**src/rtl/mdu_pkg.sv**
```systemverilog
// Shared types and constants for the MDU divider arbiter.
// Operand records, the arbiter FSM encoding and the divide-by-zero quotient.
package mdu_pkg;

  localparam int MDU_DW = 32;

  // Quotient returned for x/0, matching the divider's own convention.
  localparam logic [MDU_DW-1:0] DIV_BY_ZERO_Q = '1;

  typedef struct packed {
    logic              sgn;
    logic [MDU_DW-1:0] z;
    logic [MDU_DW-1:0] d;
  } div_req_t;

  typedef struct packed {
    logic [MDU_DW-1:0] q;
    logic [MDU_DW-1:0] s;
  } div_res_t;

  typedef enum logic [1:0] {
    IDLE  = 2'd0,
    ISSUE = 2'd1,
    WAIT  = 2'd2
  } div_arb_state_e;

endpackage

```
**src/rtl/mdu_rr_arbiter.sv**
```systemverilog
// Two-input round-robin grant. The pointer moves only when both inputs
// contend, and then points away from the lane that was just granted.
module mdu_rr_arbiter (
  input  logic       clk,
  input  logic       rst,
  input  logic       en_i,
  input  logic [1:0] elig_i,
  output logic [1:0] gnt_o
);

  logic rr_q, rr_d;

  always_comb begin
    gnt_o = 2'b00;
    rr_d  = rr_q;
    if (en_i) begin
      case (elig_i)
        2'b01:   gnt_o = 2'b01;
        2'b10:   gnt_o = 2'b10;
        2'b11: begin
          gnt_o = rr_q ? 2'b10 : 2'b01;
          rr_d  = ~rr_q;
        end
        default: gnt_o = 2'b00;
      endcase
    end
  end

  always_ff @(posedge clk) begin
    if (rst) rr_q <= 1'b0;
    else     rr_q <= rr_d;
  end

endmodule

```
**src/rtl/mdu_div_arbiter.sv**
```systemverilog
// Shares one iterative divider between two issue lanes, parking each result per lane.
// Optional `DIV_RESULT_CACHE_EN adds a one-entry cache of the last divider result.
module mdu_div_arbiter
  import mdu_pkg::*;
#(
  parameter int LANES = 2,
  parameter int DW    = MDU_DW
) (
  input  logic                      clk,
  input  logic                      rst,
  input  logic [LANES-1:0]          req_valid_i,
  input  logic [LANES-1:0]          req_signed_i,
  input  logic [LANES-1:0][DW-1:0]  req_z_i,
  input  logic [LANES-1:0][DW-1:0]  req_d_i,
  output logic [LANES-1:0]          req_ready_o,
  input  logic [LANES-1:0]          flush_i,
  output logic [LANES-1:0]          res_valid_o,
  output logic [LANES-1:0][DW-1:0]  res_q_o,
  output logic [LANES-1:0][DW-1:0]  res_s_o,
  input  logic [LANES-1:0]          res_ready_i,
  output logic                      div_valid_o,
  input  logic                      div_ready_i,
  output logic                      div_signed_o,
  output logic [DW-1:0]             div_z_o,
  output logic [DW-1:0]             div_d_o,
  input  logic                      div_res_valid_i,
  output logic                      div_res_ready_o,
  input  logic [DW-1:0]             div_q_i,
  input  logic [DW-1:0]             div_s_i,
  output logic                      div_flush_o,
  output div_arb_state_e            dbg_state_o
);

  // Handshakes: a transfer happens on any cycle where valid & ready are both
  // high; valid never depends on ready, and once raised it holds until taken.

  div_arb_state_e             state_q, state_d;
  logic                       owner_q, owner_d;
  div_req_t                   op_q, op_d;
  logic                       div_flush_q, div_flush_d;
  logic [LANES-1:0]           res_valid_q, res_valid_d;
  logic [LANES-1:0][DW-1:0]   res_q_q, res_q_d;
  logic [LANES-1:0][DW-1:0]   res_s_q, res_s_d;

  logic [LANES-1:0] elig;
  logic [LANES-1:0] gnt;
  logic             gnt_any;
  logic             gnt_lane;
  div_req_t         gnt_req;
  logic             busy;
  logic             owner_flush;
  logic             div_done;
  logic             cache_hit;
  div_res_t         cache_res;
  logic             short_hit;
  div_res_t         short_res;

  assign busy        = (state_q != IDLE);
  assign owner_flush = busy & flush_i[owner_q];
  assign div_done    = (state_q == WAIT) & div_res_valid_i & ~owner_flush;

  always_comb begin
    for (int i = 0; i < LANES; i++) begin
      elig[i] = req_valid_i[i] & ~res_valid_q[i] & ~flush_i[i]
              & ~(busy & (owner_q == 1'(i)));
    end
  end

  mdu_rr_arbiter u_rr (
    .clk    (clk),
    .rst    (rst),
    .en_i   ((state_q == IDLE) & ~rst),
    .elig_i (elig),
    .gnt_o  (gnt)
  );

  assign gnt_any  = |gnt;
  assign gnt_lane = gnt[1];

  always_comb begin
    gnt_req     = '0;
    gnt_req.sgn = req_signed_i[gnt_lane];
    gnt_req.z   = req_z_i[gnt_lane];
    gnt_req.d   = req_d_i[gnt_lane];
  end

`ifdef DIV_RESULT_CACHE_EN
  logic     cache_valid_q;
  div_req_t cache_req_q;
  div_res_t cache_res_q;

  // Survives flushes on purpose: the entry describes a finished computation,
  // not any lane's in-flight state.
  always_ff @(posedge clk) begin
    if (rst) begin
      cache_valid_q <= 1'b0;
      cache_req_q   <= '0;
      cache_res_q   <= '0;
    end else if (div_done) begin
      cache_valid_q <= 1'b1;
      cache_req_q   <= op_q;
      cache_res_q   <= {div_q_i, div_s_i};
    end
  end

  assign cache_hit = cache_valid_q & (cache_req_q == gnt_req);
  assign cache_res = cache_res_q;
`else
  assign cache_hit = 1'b0;
  assign cache_res = '0;
`endif

  // Grants that can be answered without the divider complete in one cycle.
  always_comb begin
    short_hit = (gnt_req.d == '0) | cache_hit;
    short_res = cache_res;
    if (gnt_req.d == '0) begin
      short_res.q = DIV_BY_ZERO_Q;
      short_res.s = gnt_req.z;
    end
  end

  always_comb begin
    state_d     = state_q;
    owner_d     = owner_q;
    op_d        = op_q;
    div_flush_d = 1'b0;
    case (state_q)
      IDLE: begin
        if (gnt_any && !short_hit) begin
          state_d = ISSUE;
          owner_d = gnt_lane;
          op_d    = gnt_req;
        end
      end
      ISSUE: begin
        if (owner_flush) begin
          state_d     = IDLE;
          div_flush_d = 1'b1;
        end else if (div_ready_i) begin
          state_d = WAIT;
        end
      end
      WAIT: begin
        if (owner_flush) begin
          state_d     = IDLE;
          div_flush_d = 1'b1;
        end else if (div_res_valid_i) begin
          state_d = IDLE;
        end
      end
      default: state_d = IDLE;
    endcase
  end

  // Flush wins over every other update of a lane's result register.
  always_comb begin
    res_valid_d = res_valid_q;
    res_q_d     = res_q_q;
    res_s_d     = res_s_q;
    for (int i = 0; i < LANES; i++) begin
      if (flush_i[i]) begin
        res_valid_d[i] = 1'b0;
      end else if (gnt_any && short_hit && (gnt_lane == 1'(i))) begin
        res_valid_d[i] = 1'b1;
        res_q_d[i]     = short_res.q;
        res_s_d[i]     = short_res.s;
      end else if (div_done && (owner_q == 1'(i))) begin
        res_valid_d[i] = 1'b1;
        res_q_d[i]     = div_q_i;
        res_s_d[i]     = div_s_i;
      end else if (res_valid_q[i] && res_ready_i[i]) begin
        res_valid_d[i] = 1'b0;
      end
    end
  end

  always_ff @(posedge clk) begin
    if (rst) begin
      state_q     <= IDLE;
      owner_q     <= 1'b0;
      op_q        <= '0;
      div_flush_q <= 1'b0;
      res_valid_q <= '0;
      res_q_q     <= '0;
      res_s_q     <= '0;
    end else begin
      state_q     <= state_d;
      owner_q     <= owner_d;
      op_q        <= op_d;
      div_flush_q <= div_flush_d;
      res_valid_q <= res_valid_d;
      res_q_q     <= res_q_d;
      res_s_q     <= res_s_d;
    end
  end

  assign req_ready_o     = gnt;
  assign res_valid_o     = res_valid_q;
  assign res_q_o         = res_q_q;
  assign res_s_o         = res_s_q;
  assign div_valid_o     = (state_q == ISSUE);
  assign div_res_ready_o = (state_q == WAIT);
  assign div_signed_o    = op_q.sgn;
  assign div_z_o         = op_q.z;
  assign div_d_o         = op_q.d;
  assign div_flush_o     = div_flush_q;
  assign dbg_state_o     = state_q;

endmodule

```
**config.mk**
```make
export PLATFORM = ihp-sg13g2
export DESIGN_NAME = mdu_div_arbiter
export DESIGN_NICKNAME = d
export VERILOG_FILES = /design/src/rtl/mdu_pkg.sv /design/src/rtl/mdu_rr_arbiter.sv /design/src/rtl/mdu_div_arbiter.sv
export SDC_FILE = /design/constraint.sdc
export NUM_CORES = 1
export LEC_CHECK = 0
export BUFFER_PORTS_ARGS = -buffer_cell sg13g2_buf_2
export CAP_MARGIN = 15
export CORE_ASPECT_RATIO = 0.7
export CORE_UTILIZATION = 52
export CTS_CLUSTER_SIZE = 4
export DETAILED_ROUTE_END_ITERATION = 16
export PLACE_DENSITY = 0.89
export SLEW_MARGIN = 30
export SYNTH_ARGS = -nofsm -noshare
export SYNTH_HDL_FRONTEND = slang
export SYNTH_SLANG_ARGS = --single-unit
```
**constraint.sdc**
```tcl
create_clock -name clk -period 1.8 [get_ports clk]
set_input_delay 0.54 -clock clk [delete_from_list [all_inputs] [get_ports clk]]
set_output_delay 0.54 -clock clk [all_outputs]
set_load 0.02 [all_outputs]
```
==> results of run 1 <==
## synthesized netlist by cell type (21+ instances only)
| library cell | count | share of area [%] |
|---|---|---|
| nor2b_1 | 148 | 6.9 |
| inv_1 | 21 | 0.59 |
| dfrbpq_1 | 200 | 51 |
| nor2_1 | 116 | 4.3 |
| buf_1 | 61 | 2.3 |
| a221oi_1 | 49 | 3.7 |
| a21oi_1 | 36 | 1.7 |
| buf_2 | 29 | 1.4 |
| a22oi_1 | 50 | 2.8 |
| nor3_1 | 21 | 0.98 |
| o21ai_1 | 64 | 3.0 |
| mux2_1 | 131 | 12 |
## worst max path at each step
stage / end / slack [ps] / cells after the start
detailed placement: div_d_o[12] / -210 / 9
global placement: div_d_o[24] / -180 / 9
finish: req_ready_o[0] / 60 / 6
CTS: req_ready_o[0] / 4 / 5
global route: res_s_o[63] / 1 / 10
floorplan: req_ready_o[1] / 30 / 7
## sequential cells by signal, indices dropped and copies added (netlist names)
| name | cells |
|---|---|
| u_rr.rr_q | 1 |
| res_q_o | 64 |
| div_flush_o | 1 |
| owner_q | 1 |
| div_d_o | 32 |
| dbg_state_o | 2 |
| res_s_o | 64 |
| div_signed_o | 1 |
| div_z_o | 32 |
| res_valid_o | 2 |
## kinds of logic after synthesis
| group | Yosys count |
|---|---|
| compound gates | 215 |
| xor+xnor | 1 |
| buf+inv | 125 |
| flops | 200 |
| mux | 131 |
| other cells | 1 |
| simple gates | 405 |
## metal layers
layer   up-vias  GRT usage [%]  share of wire [%]
Metal1     5341              -                  -
Metal5        -          0.240               0.48
Metal2     5238           35.8                 53
Metal3      514           21.8                 41
Metal4       14          0.620                5.5
## cell usage in the layout (no fill, tap or decap), types with 2 or more instances in the layout
master / Yosys / final
nand3b_1: 19 / 19
a21oi_1: 36 / 36
nand3_1: 19 / 19
buf_1: 61 / 152
buf_16: 5 / 17
buf_8: 2 / 60
nor2b_1: 148 / 148
nor4_1: 17 / 16
a21o_1: 16 / 16
dfrbpq_2: 0 / 2
nor2_2: 2 / 2
nand4_1: 3 / 3
or2_1: 18 / 18
nand2_1: 17 / 17
o21ai_1: 64 / 64
a221oi_1: 49 / 49
dfrbpq_1: 200 / 198
buf_2: 29 / 437
mux2_1: 131 / 131
nor3_2: 2 / 2
tiehi: 1 / 200
inv_1: 21 / 29
and4_1: 3 / 3
buf_4: 7 / 19
nor3_1: 21 / 21
nor2_1: 116 / 116
and3_1: 18 / 17
a22oi_1: 50 / 50
## power by group through the flow
stage,Clock (mW),Combinational (mW),Sequential [mW]
after floorplan,0,0.431,6.36
after global placement,0,0.904,6.30
after detailed placement,0,0.932,6.31
after CTS,4.07,0.941,6.25
after global routing,4.25,1.03,6.26
final,4.05,0.963,6.25
## tightest hold or removal path: stages, from the launching register on
cell      delay, ps
dfrbpq_1        170
nand3b_1         40
a21oi_1          50
## area by class of cell
| cell class | instances | area, um2 | share of cell area (%) |
|---|---|---|---|
| Clock inverter | 8 | 43.5 | 0.159 |
| Multi-Input combinational cell | 752 | 8410 | 30.8 |
| Tie cell | 200 | 1450 | 5.31 |
| Inverter | 21 | 114 | 0.418 |
| Sequential cell | 200 | 9800 | 35.8 |
| Timing Repair Buffer | 636 | 6030 | 22.0 |
| Clock buffer | 49 | 1500 | 5.50 |
## timing repair
action / CTS / global route
pin swaps: 1 / 1
cloned: 0 / 0
endpoints found under the setup margin: 1 / 3
setup buffers: 1 / 0
gates resized for setup: 1 / 4
## through the flow
| stage | cells | worst slack, ps | setup TNS [ps] | power (mW) | area, um2 |
|---|---|---|---|---|---|
| 2_1_floorplan | 1277 | 33.1 | 0 | 6.79 | 20800 |
| 3_3_place_gp | 1808 | -182 | -23020 | 7.21 | 25800 |
| 3_5_place_dp | 1808 | -209 | -24910 | 7.24 | 25800 |
| 4_1_cts | 1866 | 3.92 | 0 | 11.3 | 27300 |
| 5_1_grt | 1866 | 1.25 | 0 | 11.5 | 27400 |
| 6_report | 1866 | 57.4 | 0 | 11.3 | 27400 |
==> impl_metrics.yaml, run 1 <==
drt:
  wl_um: 58900
  vias: 11100
  drc: 0
  avgRoutedWirePerCell_um: 31.6
  dr_wl_metal4_um: 3260
  routed-wl-metal3_um: 24000
  firstDrtPassIters: 5
  via_per_inst: 5.95
  ant_nets: 0
  drtIter0Drc: 730
  drt-metal2-wl_um: 31400
floorplan:
  dieArea_um2: 52300
  core_area_um2: 36600
  start_util_pct: 53.0
  rows: 42
  tap_cells: 0
  fp.dieH_um: 197
  chipWidth_um: 266
  ioPinCount: 406
pwr:
  combinationalPowerShare_pct: 8.5
  leakage_nw: 801
  cellPowerDensity_nw_per_um2: 412
  power_frac_seq_pct: 55.5
  intPower_mw: 9.30
  peakVddDrop_mv: 7.07
  p_sw_mw: 1.97
  p_sw_share_pct: 17.5
  clkPwrFrac_pct: 36.0
worst_setup_path:
  crit_path_start: "rst"
  reg2reg_slack_ps: 170
  path_cells: "buf_2 -> nor3_2 -> buf_1 -> and3_2 -> and2_2 -> buf_2"
  rr_worst_depth: 9
  cp_slowest_cell: "and3_2"
  crit_required_ps: 1260
  crit_arrival_ps: 1200
  cp_max_fo: 4
  cp_num_buf_inv: 3
  critical_path.endpoint_type: "output port"
  reg2reg_to: "res_q_o[59]"
  reg2reg_from: "dbg_state_o[1]"
  critPathMostFrequentCell: "buf_2"
  cp_top_family: "simple AND/OR/NAND/NOR gates"
  cp-start-kind: "input port"
  critPathKind: "input port to output port"
  critPathMaxStageDelay_ps: 160
finish:
  drive_above_1_share_pct: 29.0
  post-route-util_pct: 74.8
  area_growth_pct: 41.0
  antenna_cells: 0
  fill_cells: 1491
  final_net_count: 2064
status:
  outcome: "finished with violations"
  violations: "fanout limit"
timing:
  tightest_slew_ps: 263
  drv_fanout: 1
  final-setup-viol-count: 0
  fmax_mhz: 574
  final_hold_viol_count: 0
  rsz0062_at_grt: "no"
  max_slew_margin_pct: 89.5
  final_max_slew_viol_count: 0
  whs_ps: 302
  post-route-period-util_pct: 96.8
  layout_min_cycle_time_ps: 1740
  fin_worst_skew_ps: 7.94
synthesis:
  synth_xor_xnor_area_share_pct: 0.0748
  synth_cell_types: 30
  netlist_instances: 1078
  synth_area_um2: 19400
  synth_compound_area_share_pct: 12.2
  avgSynthCellArea_um2: 18.0
  synth_comb_area_leader: "simple AND/OR/NAND/NOR gates"
  yosysSeqAreaShare_pct: 50.5
  synthFlopType: "dfrbpq_1"
  synth_warnings: 1
  synth_seq_cells: 200
  yosys.area_share.simple_pct: 18.8
  synth.area.mux_share_pct: 12.3
global_route:
  antenna_found_initial: 0
  grt_overflow_total: 0
  grt_start_max_net_pins: 17
  grt_pass1_wl_um: 85900
  first_global_vias: 11200
  grt_usage_pct: 14.3
clock_network:
  cts_tree: "built"
  hold_buffers: 0
  clockRootBuffer: "buf_8"
  path_clk_slew_ps: 30
  numClockSinks: 200
  cts_buffers: 49
  htreeDepth: 5
  clk_path_buf_depth: 3
  clock_latency_ps: 370
hold_path:
  min_path_cells: 2
  hold_path.class: "flip-flop to flip-flop"
  hold_path_startpoint: "res_s_o[44]"
  hold_end: "res_s_o[44]"
job:
  drv_cap: 0
place:
  dpl.hpwl_um: 47900
  place.gp.congestion: 0.631
  port_buffers: 405
(Power assumes the default switching activity.)
==> run 2: changes to the inputs <==
--- a/config.mk
+++ b/config.mk
@@ -12,6 +12,7 @@
 export CTS_CLUSTER_SIZE = 4
 export DETAILED_ROUTE_END_ITERATION = 16
 export PLACE_DENSITY = 0.89
+export SETUP_SLACK_MARGIN = 0.15
 export SLEW_MARGIN = 30
 export SYNTH_ARGS = -nofsm -noshare
 export SYNTH_HDL_FRONTEND = slang
==> run 2 against run 1 <==
  * The flow still finishes with violations (fanout limit)
  * Worst hold slack better by 13 ps
  * Setup slack improved by 74 ps
  * Sequential cell count unchanged
  * First-iteration DRC count increased by 31%
  * Clock skew up 3.4 ps
  * Core utilization increased by 0.19 points
  * Combinational power rose by 1%
  * Die area stayed put
  * Sequential share of layout area shrank 0.093 points
  * Register-to-register slack gained 20 ps
  * Maximum frequency increased by 4.4%
  * Critical path type unchanged
==> impl_metrics.yaml, run 2 (synthesis results as in run 1) <==
status:
  outcome: "finished with violations"
  violations: "fanout limit"
drt:
  drc: 0
  highest_layer: "Metal5"
  wl_um: 58600
  via_per_inst: 5.96
  drtIter0Drc: 956
  firstDrtPassIters: 5
  dr_wl_metal4_um: 2900
  avgRoutedWirePerCell_um: 31.4
  routed-wl-metal3_um: 24400
  drt-metal2-wl_um: 31200
  vias: 11100
  ant_nets: 0
hold_path:
  hold_end: "res_s_o[57]"
  hold_path_startpoint: "res_s_o[57]"
  min_path_cells: 2
  hold_path.class: "flip-flop to flip-flop"
finish:
  mostFrequentLayoutCells: "buf_2 (431), tiehi (200), dfrbpq_1 (198), buf_1 (156), nor2b_1 (148)"
  drive_above_1_share_pct: 28.8
  area_growth_pct: 41.4
  finalNonFillerCells: 1864
  antenna_cells: 0
  final_common_cell: "buf_2"
  final_net_count: 2062
  final_cell_area_um2: 27400
clock_network:
  clk_path_buf_depth: 3
  cts_tree: "built"
  clock_latency_ps: 380
  numClockSinks: 200
  hold_buffers: 0
  clockRootBuffer: "buf_8"
  cts_buffers: 49
  htreeDepth: 5
  path_clk_slew_ps: 30
floorplan:
  fp.dieH_um: 197
  start_util_pct: 53.0
  tap_cells: 0
  dieArea_um2: 52300
  rows: 42
  chipWidth_um: 266
  ioPinCount: 406
  core_area_um2: 36600
timing:
  max_slew_margin_pct: 90.9
  fin_worst_skew_ps: 11.4
  whs_ps: 315
  layout_setup_ws_ps: 131
  layout_min_cycle_time_ps: 1670
  final-setup-viol-count: 0
  fmax_mhz: 599
  post-route-period-util_pct: 92.7
  final_max_slew_viol_count: 0
  tightest_slew_ps: 228
  drv_fanout: 1
  final_hold_viol_count: 0
  rsz0062_at_grt: "yes"
pwr:
  leakage_nw: 804
  peakVddDrop_mv: 21.8
  cellPowerDensity_nw_per_um2: 411
  total_power_mw: 11.3
place:
  place_ws_ps: -198
  placedCellCount: 1797
  place.gp.congestion: 0.604
  place_area_um2: 25700
  port_buffers: 405
  dpl.hpwl_um: 47200
global_route:
  grt_overflow_total: 0
  first_global_vias: 11000
  grt_start_max_net_pins: 17
  grt_usage_pct: 14.1
  antenna_found_initial: 0
  grt_pass1_wl_um: 84700
worst_setup_path:
  crit_arrival_ps: 1130
  crit_required_ps: 1260
  rr_worst_depth: 9
  critical_path.endpoint_type: "output port"
  reg2reg_slack_ps: 190
  critPathKind: "input port to output port"
  reg2reg_from: "dbg_state_o[1]"
  cp_max_fo: 4
  reg2reg_to: "res_s_o[41]"
  cp-start-kind: "input port"
job:
  drv_cap: 0
## run 2: changes by cell type in the layout (fill, tap and decap cells not counted)
| cell | change |
|---|---|
| buf_2 | -6 |
| buf_1 | +4 |
| buf_16 | +3 |
| buf_4 | -3 |
| and3_1 | +1 |
| and3_2 | -1 |
| nor2_1 | -1 |
| nor2_2 | +1 |
## run 2: metrics by stage
step / utilization [%] / setup TNS (ps)
after floorplan: - / 0
after CTS: 74.7 / 0
after global placement: 70.2 / -16680
after global routing: 75.0 / 0
final: 75.0 / 0
after detailed placement: 70.2 / -19180
## run 2: worst max path at each step
stage / slack, ps / depth (start not counted) / from / end
global route: 70 / 5 / dbg_state_o[1] / req_ready_o[0]
floorplan: 100 / 7 / rst / req_ready_o[1]
global placement: -160 / 9 / req_valid_i[0] / res_q_o[32]
finish: 130 / 5 / flush_i[1] / req_ready_o[1]
detailed placement: -200 / 9 / req_valid_i[0] / res_s_o[41]
CTS: 130 / 6 / rst / req_ready_o[0]
## run 2: layer usage
layer   vias to the layer above  GRT usage [%]
Metal1                     5347              -
Metal2                     5272           35.8
Metal3                      482           21.5
Metal4                       12          0.392
Metal5                        -         0.0134
## run 2: cell type report
| type | count | area (um2) |
|---|---|---|
| clock inverter | 8 | 43.5 |
| tie | 200 | 1450 |
| timing repair buffer | 634 | 6090 |
| sequential | 200 | 9800 |
| clock buffer | 49 | 1500 |
| multi-input combinational | 752 | 8420 |
| fill | 1475 | 9150 |
| inverter | 21 | 114 |
## run 2: timing repair
item,in CTS,in global routing
pin swaps,3,7
setup buffers,3,7
resized for setup,8,8
setup endpoints to repair,2,69
endpoints found under the hold margin,0,0
## run 2: worst max-delay path, cell delays in order
cell and delay [ps]:
buf_2 90, nor2_2 90, nand3_1 140, nor2_2 150
buf_8 120
## run 2: power by group
part | total [mW] | switching, mW | internal, mW
Combinational | 0.974 | 0.507 | 0.467
Sequential | 6.25 | 0.0584 | 6.19
Clock | 4.03 | 1.38 | 2.65
==> run 3: changes to the inputs <==
--- a/config.mk
+++ b/config.mk
@@ -16,4 +16,5 @@
 export SLEW_MARGIN = 30
 export SYNTH_ARGS = -nofsm -noshare
 export SYNTH_HDL_FRONTEND = slang
+export SYNTH_HIERARCHICAL = 1
 export SYNTH_SLANG_ARGS = --single-unit
==> run 3 against run 2 <==
  * The flow finishes with violations (fanout limit, setup timing)
  * Clock power rose by 3%
  * First-iteration DRC count grew 20%
  * Total power up 5.0%
==> impl_metrics.yaml, run 3 <==
status:
  outcome: "finished with violations"
  violations: "fanout limit, setup timing"
clock_network:
  clock_latency_ps: 380
  clk_path_buf_depth: 3
  htreeDepth: 5
  path_clk_slew_ps: 30
  hold_buffers: 0
  cts_tree: "built"
  numClockSinks: 200
  clockRootBuffer: "buf_8"
  cts_buffers: 49
timing:
  fin_worst_skew_ps: 11.6
  tns_ps: -43080
  final_max_slew_viol_count: 0
  drv_fanout: 1
  post-route-period-util_pct: 123
  whs_ps: 291
  fmax_mhz: 453
  tightest_slew_ps: 337
  final-setup-viol-count: 198
  layout_setup_ws_ps: -406
  rsz0062_at_grt: "yes"
  final_hold_viol_count: 0
  layout_min_cycle_time_ps: 2210
  max_slew_margin_pct: 86.6
pwr:
  combinationalPowerShare_pct: 11.9
  power_frac_seq_pct: 53.0
  leakage_nw: 680
  intPower_mw: 9.52
  peakVddDrop_mv: 10.5
  cellPowerDensity_nw_per_um2: 381
  clkPwrFrac_pct: 35.1
  p_sw_share_pct: 19.4
  p_sw_mw: 2.30
finish:
  mostFrequentLayoutCells: "buf_2 (460), tiehi (200), dfrbpq_1 (198), buf_1 (176), nor2_1 (165)"
  finalNonFillerCells: 2131
  drive_above_1_share_pct: 37.2
  antenna_cells: 0
  final_cell_area_um2: 31100
  final_net_count: 2329
  final_common_cell: "buf_2"
  post-route-util_pct: 84.9
  area_growth_pct: 60.0
floorplan:
  rows: 42
  chipWidth_um: 266
  dieArea_um2: 52300
  fp.dieH_um: 197
  start_util_pct: 53.1
  core_area_um2: 36600
  ioPinCount: 406
  tap_cells: 0
drt:
  avgRoutedWirePerCell_um: 34.3
  drc: 0
  via_per_inst: 6.21
  drtIter0Drc: 1146
  firstDrtPassIters: 5
  wl_um: 73000
  ant_nets: 0
  vias: 13200
synthesis:
  synth_warnings: 4
  yosysMostFrequentCell: "nor2_1"
  synth_cell_types: 28
  yosys.area.top_type_share_pct: 50.5
  avgSynthCellArea_um2: 15.6
  yosys-top-cells-area: "dfrbpq_1 (50%), nor2_1 (7.6%), o21ai_1 (6.4%), a21oi_1 (4.8%), nor4_2 (3.7%)"
  synth_top_cells_by_count: "nor2_1 (204), dfrbpq_1 (200), o21ai_1 (136)"
  yosysSeqAreaShare_pct: 50.5
  synth_area_um2: 19400
  netlist_instances: 1241
  synth_seq_cells: 200
  synth_area_leader_cell: "dfrbpq_1"
  synthFlopType: "dfrbpq_1"
place:
  place.gp.congestion: 0.615
  dpl.hpwl_um: 48900
  placedCellCount: 2003
  place_area_um2: 26100
  port_buffers: 405
global_route:
  antenna_found_initial: 0
  grt_overflow_total: 0
  grt_usage_pct: 16.4
  grt_start_max_net_pins: 17
  grt_pass1_wl_um: 98100
  first_global_vias: 12500
worst_setup_path:
  critPathMostFrequentCell: "nor4_2"
  critical_path.endpoint_type: "flip-flop"
  critPathKind: "flip-flop to flip-flop"
  cp_slowest_cell: "nand4_1"
  cp_max_fo: 8
  cp-start-kind: "flip-flop"
  critPathMaxStageDelay_ps: 190
  path_cells: "nor2_2 -> nor2b_1 -> nor4_2 -> nand2_1 -> a21oi_2 -> buf_2 -> nand4_1 -> buf_1 -> or3_1 -> o21ai_1 -> buf_4 -> buf_8 -> nor2_1 -> nor4_2"
  cp_num_buf_inv: 4
  cp_top_family: "simple AND/OR/NAND/NOR gates"
  crit_arrival_ps: 2410
  crit_required_ps: 2000
job:
  drv_cap: 0
hold_path:
  hold_path.class: "flip-flop to flip-flop"
==> run 3: per-layer routing <==
metal / routed length [um] / GRT usage, %
Metal3: 29800 / 24.6
Metal5: 150 / 0
Metal2: 34600 / 40.8
Metal4: 8490 / 1.71
==> run 3: logic make-up (layout without fill, tap and decap cells) <==
group           Yosys count  in the layout  synth area share, %
flops                   200            200                 50.5
other cells               2            200               0.0748
buf+inv                 218            910                 8.54
mux                       2              2                0.187
simple gates            546            546                 27.0
compound gates          273            273                 13.7
==> run 3: final timing paths <==
check / start / endpoint / cells past startpoint / slack (ps)
hold / removal: res_s_o[14] / res_s_o[14] / 2 / 290
setup / recovery: dbg_state_o[1] / res_s_o[41] / 14 / -410
hold reg to reg: res_s_o[14] / res_s_o[14] / 2 / 290
setup reg to reg: dbg_state_o[1] / res_s_o[41] / 14 / -410
==> run 3: through the flow <==
step | power, mW | setup slack (ps)
final | 11.8 | -406
after global routing | 12.1 | -641
after CTS | 11.5 | -117
after detailed placement | 7.29 | -460
after global placement | 7.25 | -361
after floorplan | 6.79 | -351
==> run 3: tightest hold or removal path: stages, from the launching register on <==
cell and delay [ps]:
dfrbpq_1 180, inv_1 30, a21oi_1 50
==> run 3: layout make-up <==
type	instances	area (um2)
clock inverter	8	43.5
inverter	105	572
sequential	200	9800
tie	200	1450
clock buffer	49	1500
fill	1156	5510
timing repair buffer	748	9080
multi-input combinational	821	8620
==> run 3: timing repair <==
item | in CTS | in global routing
setup endpoints to repair | 197 | 200
pin swaps | 83 | 35
gates cloned | 0 | 0
setup buffers | 56 | 15
gates resized for setup | 245 | 100
==> run 3: power groups by stage <==
| stage | Clock [mW] | Combinational [mW] | Sequential (mW) |
|---|---|---|---|
| after global placement | 0 | 0.949 | 6.31 |
| after global routing | 4.31 | 1.49 | 6.27 |
| after detailed placement | 0 | 0.976 | 6.31 |
| final | 4.15 | 1.41 | 6.27 |
| after floorplan | 0 | 0.426 | 6.37 |
| after CTS | 4.07 | 1.21 | 6.26 |
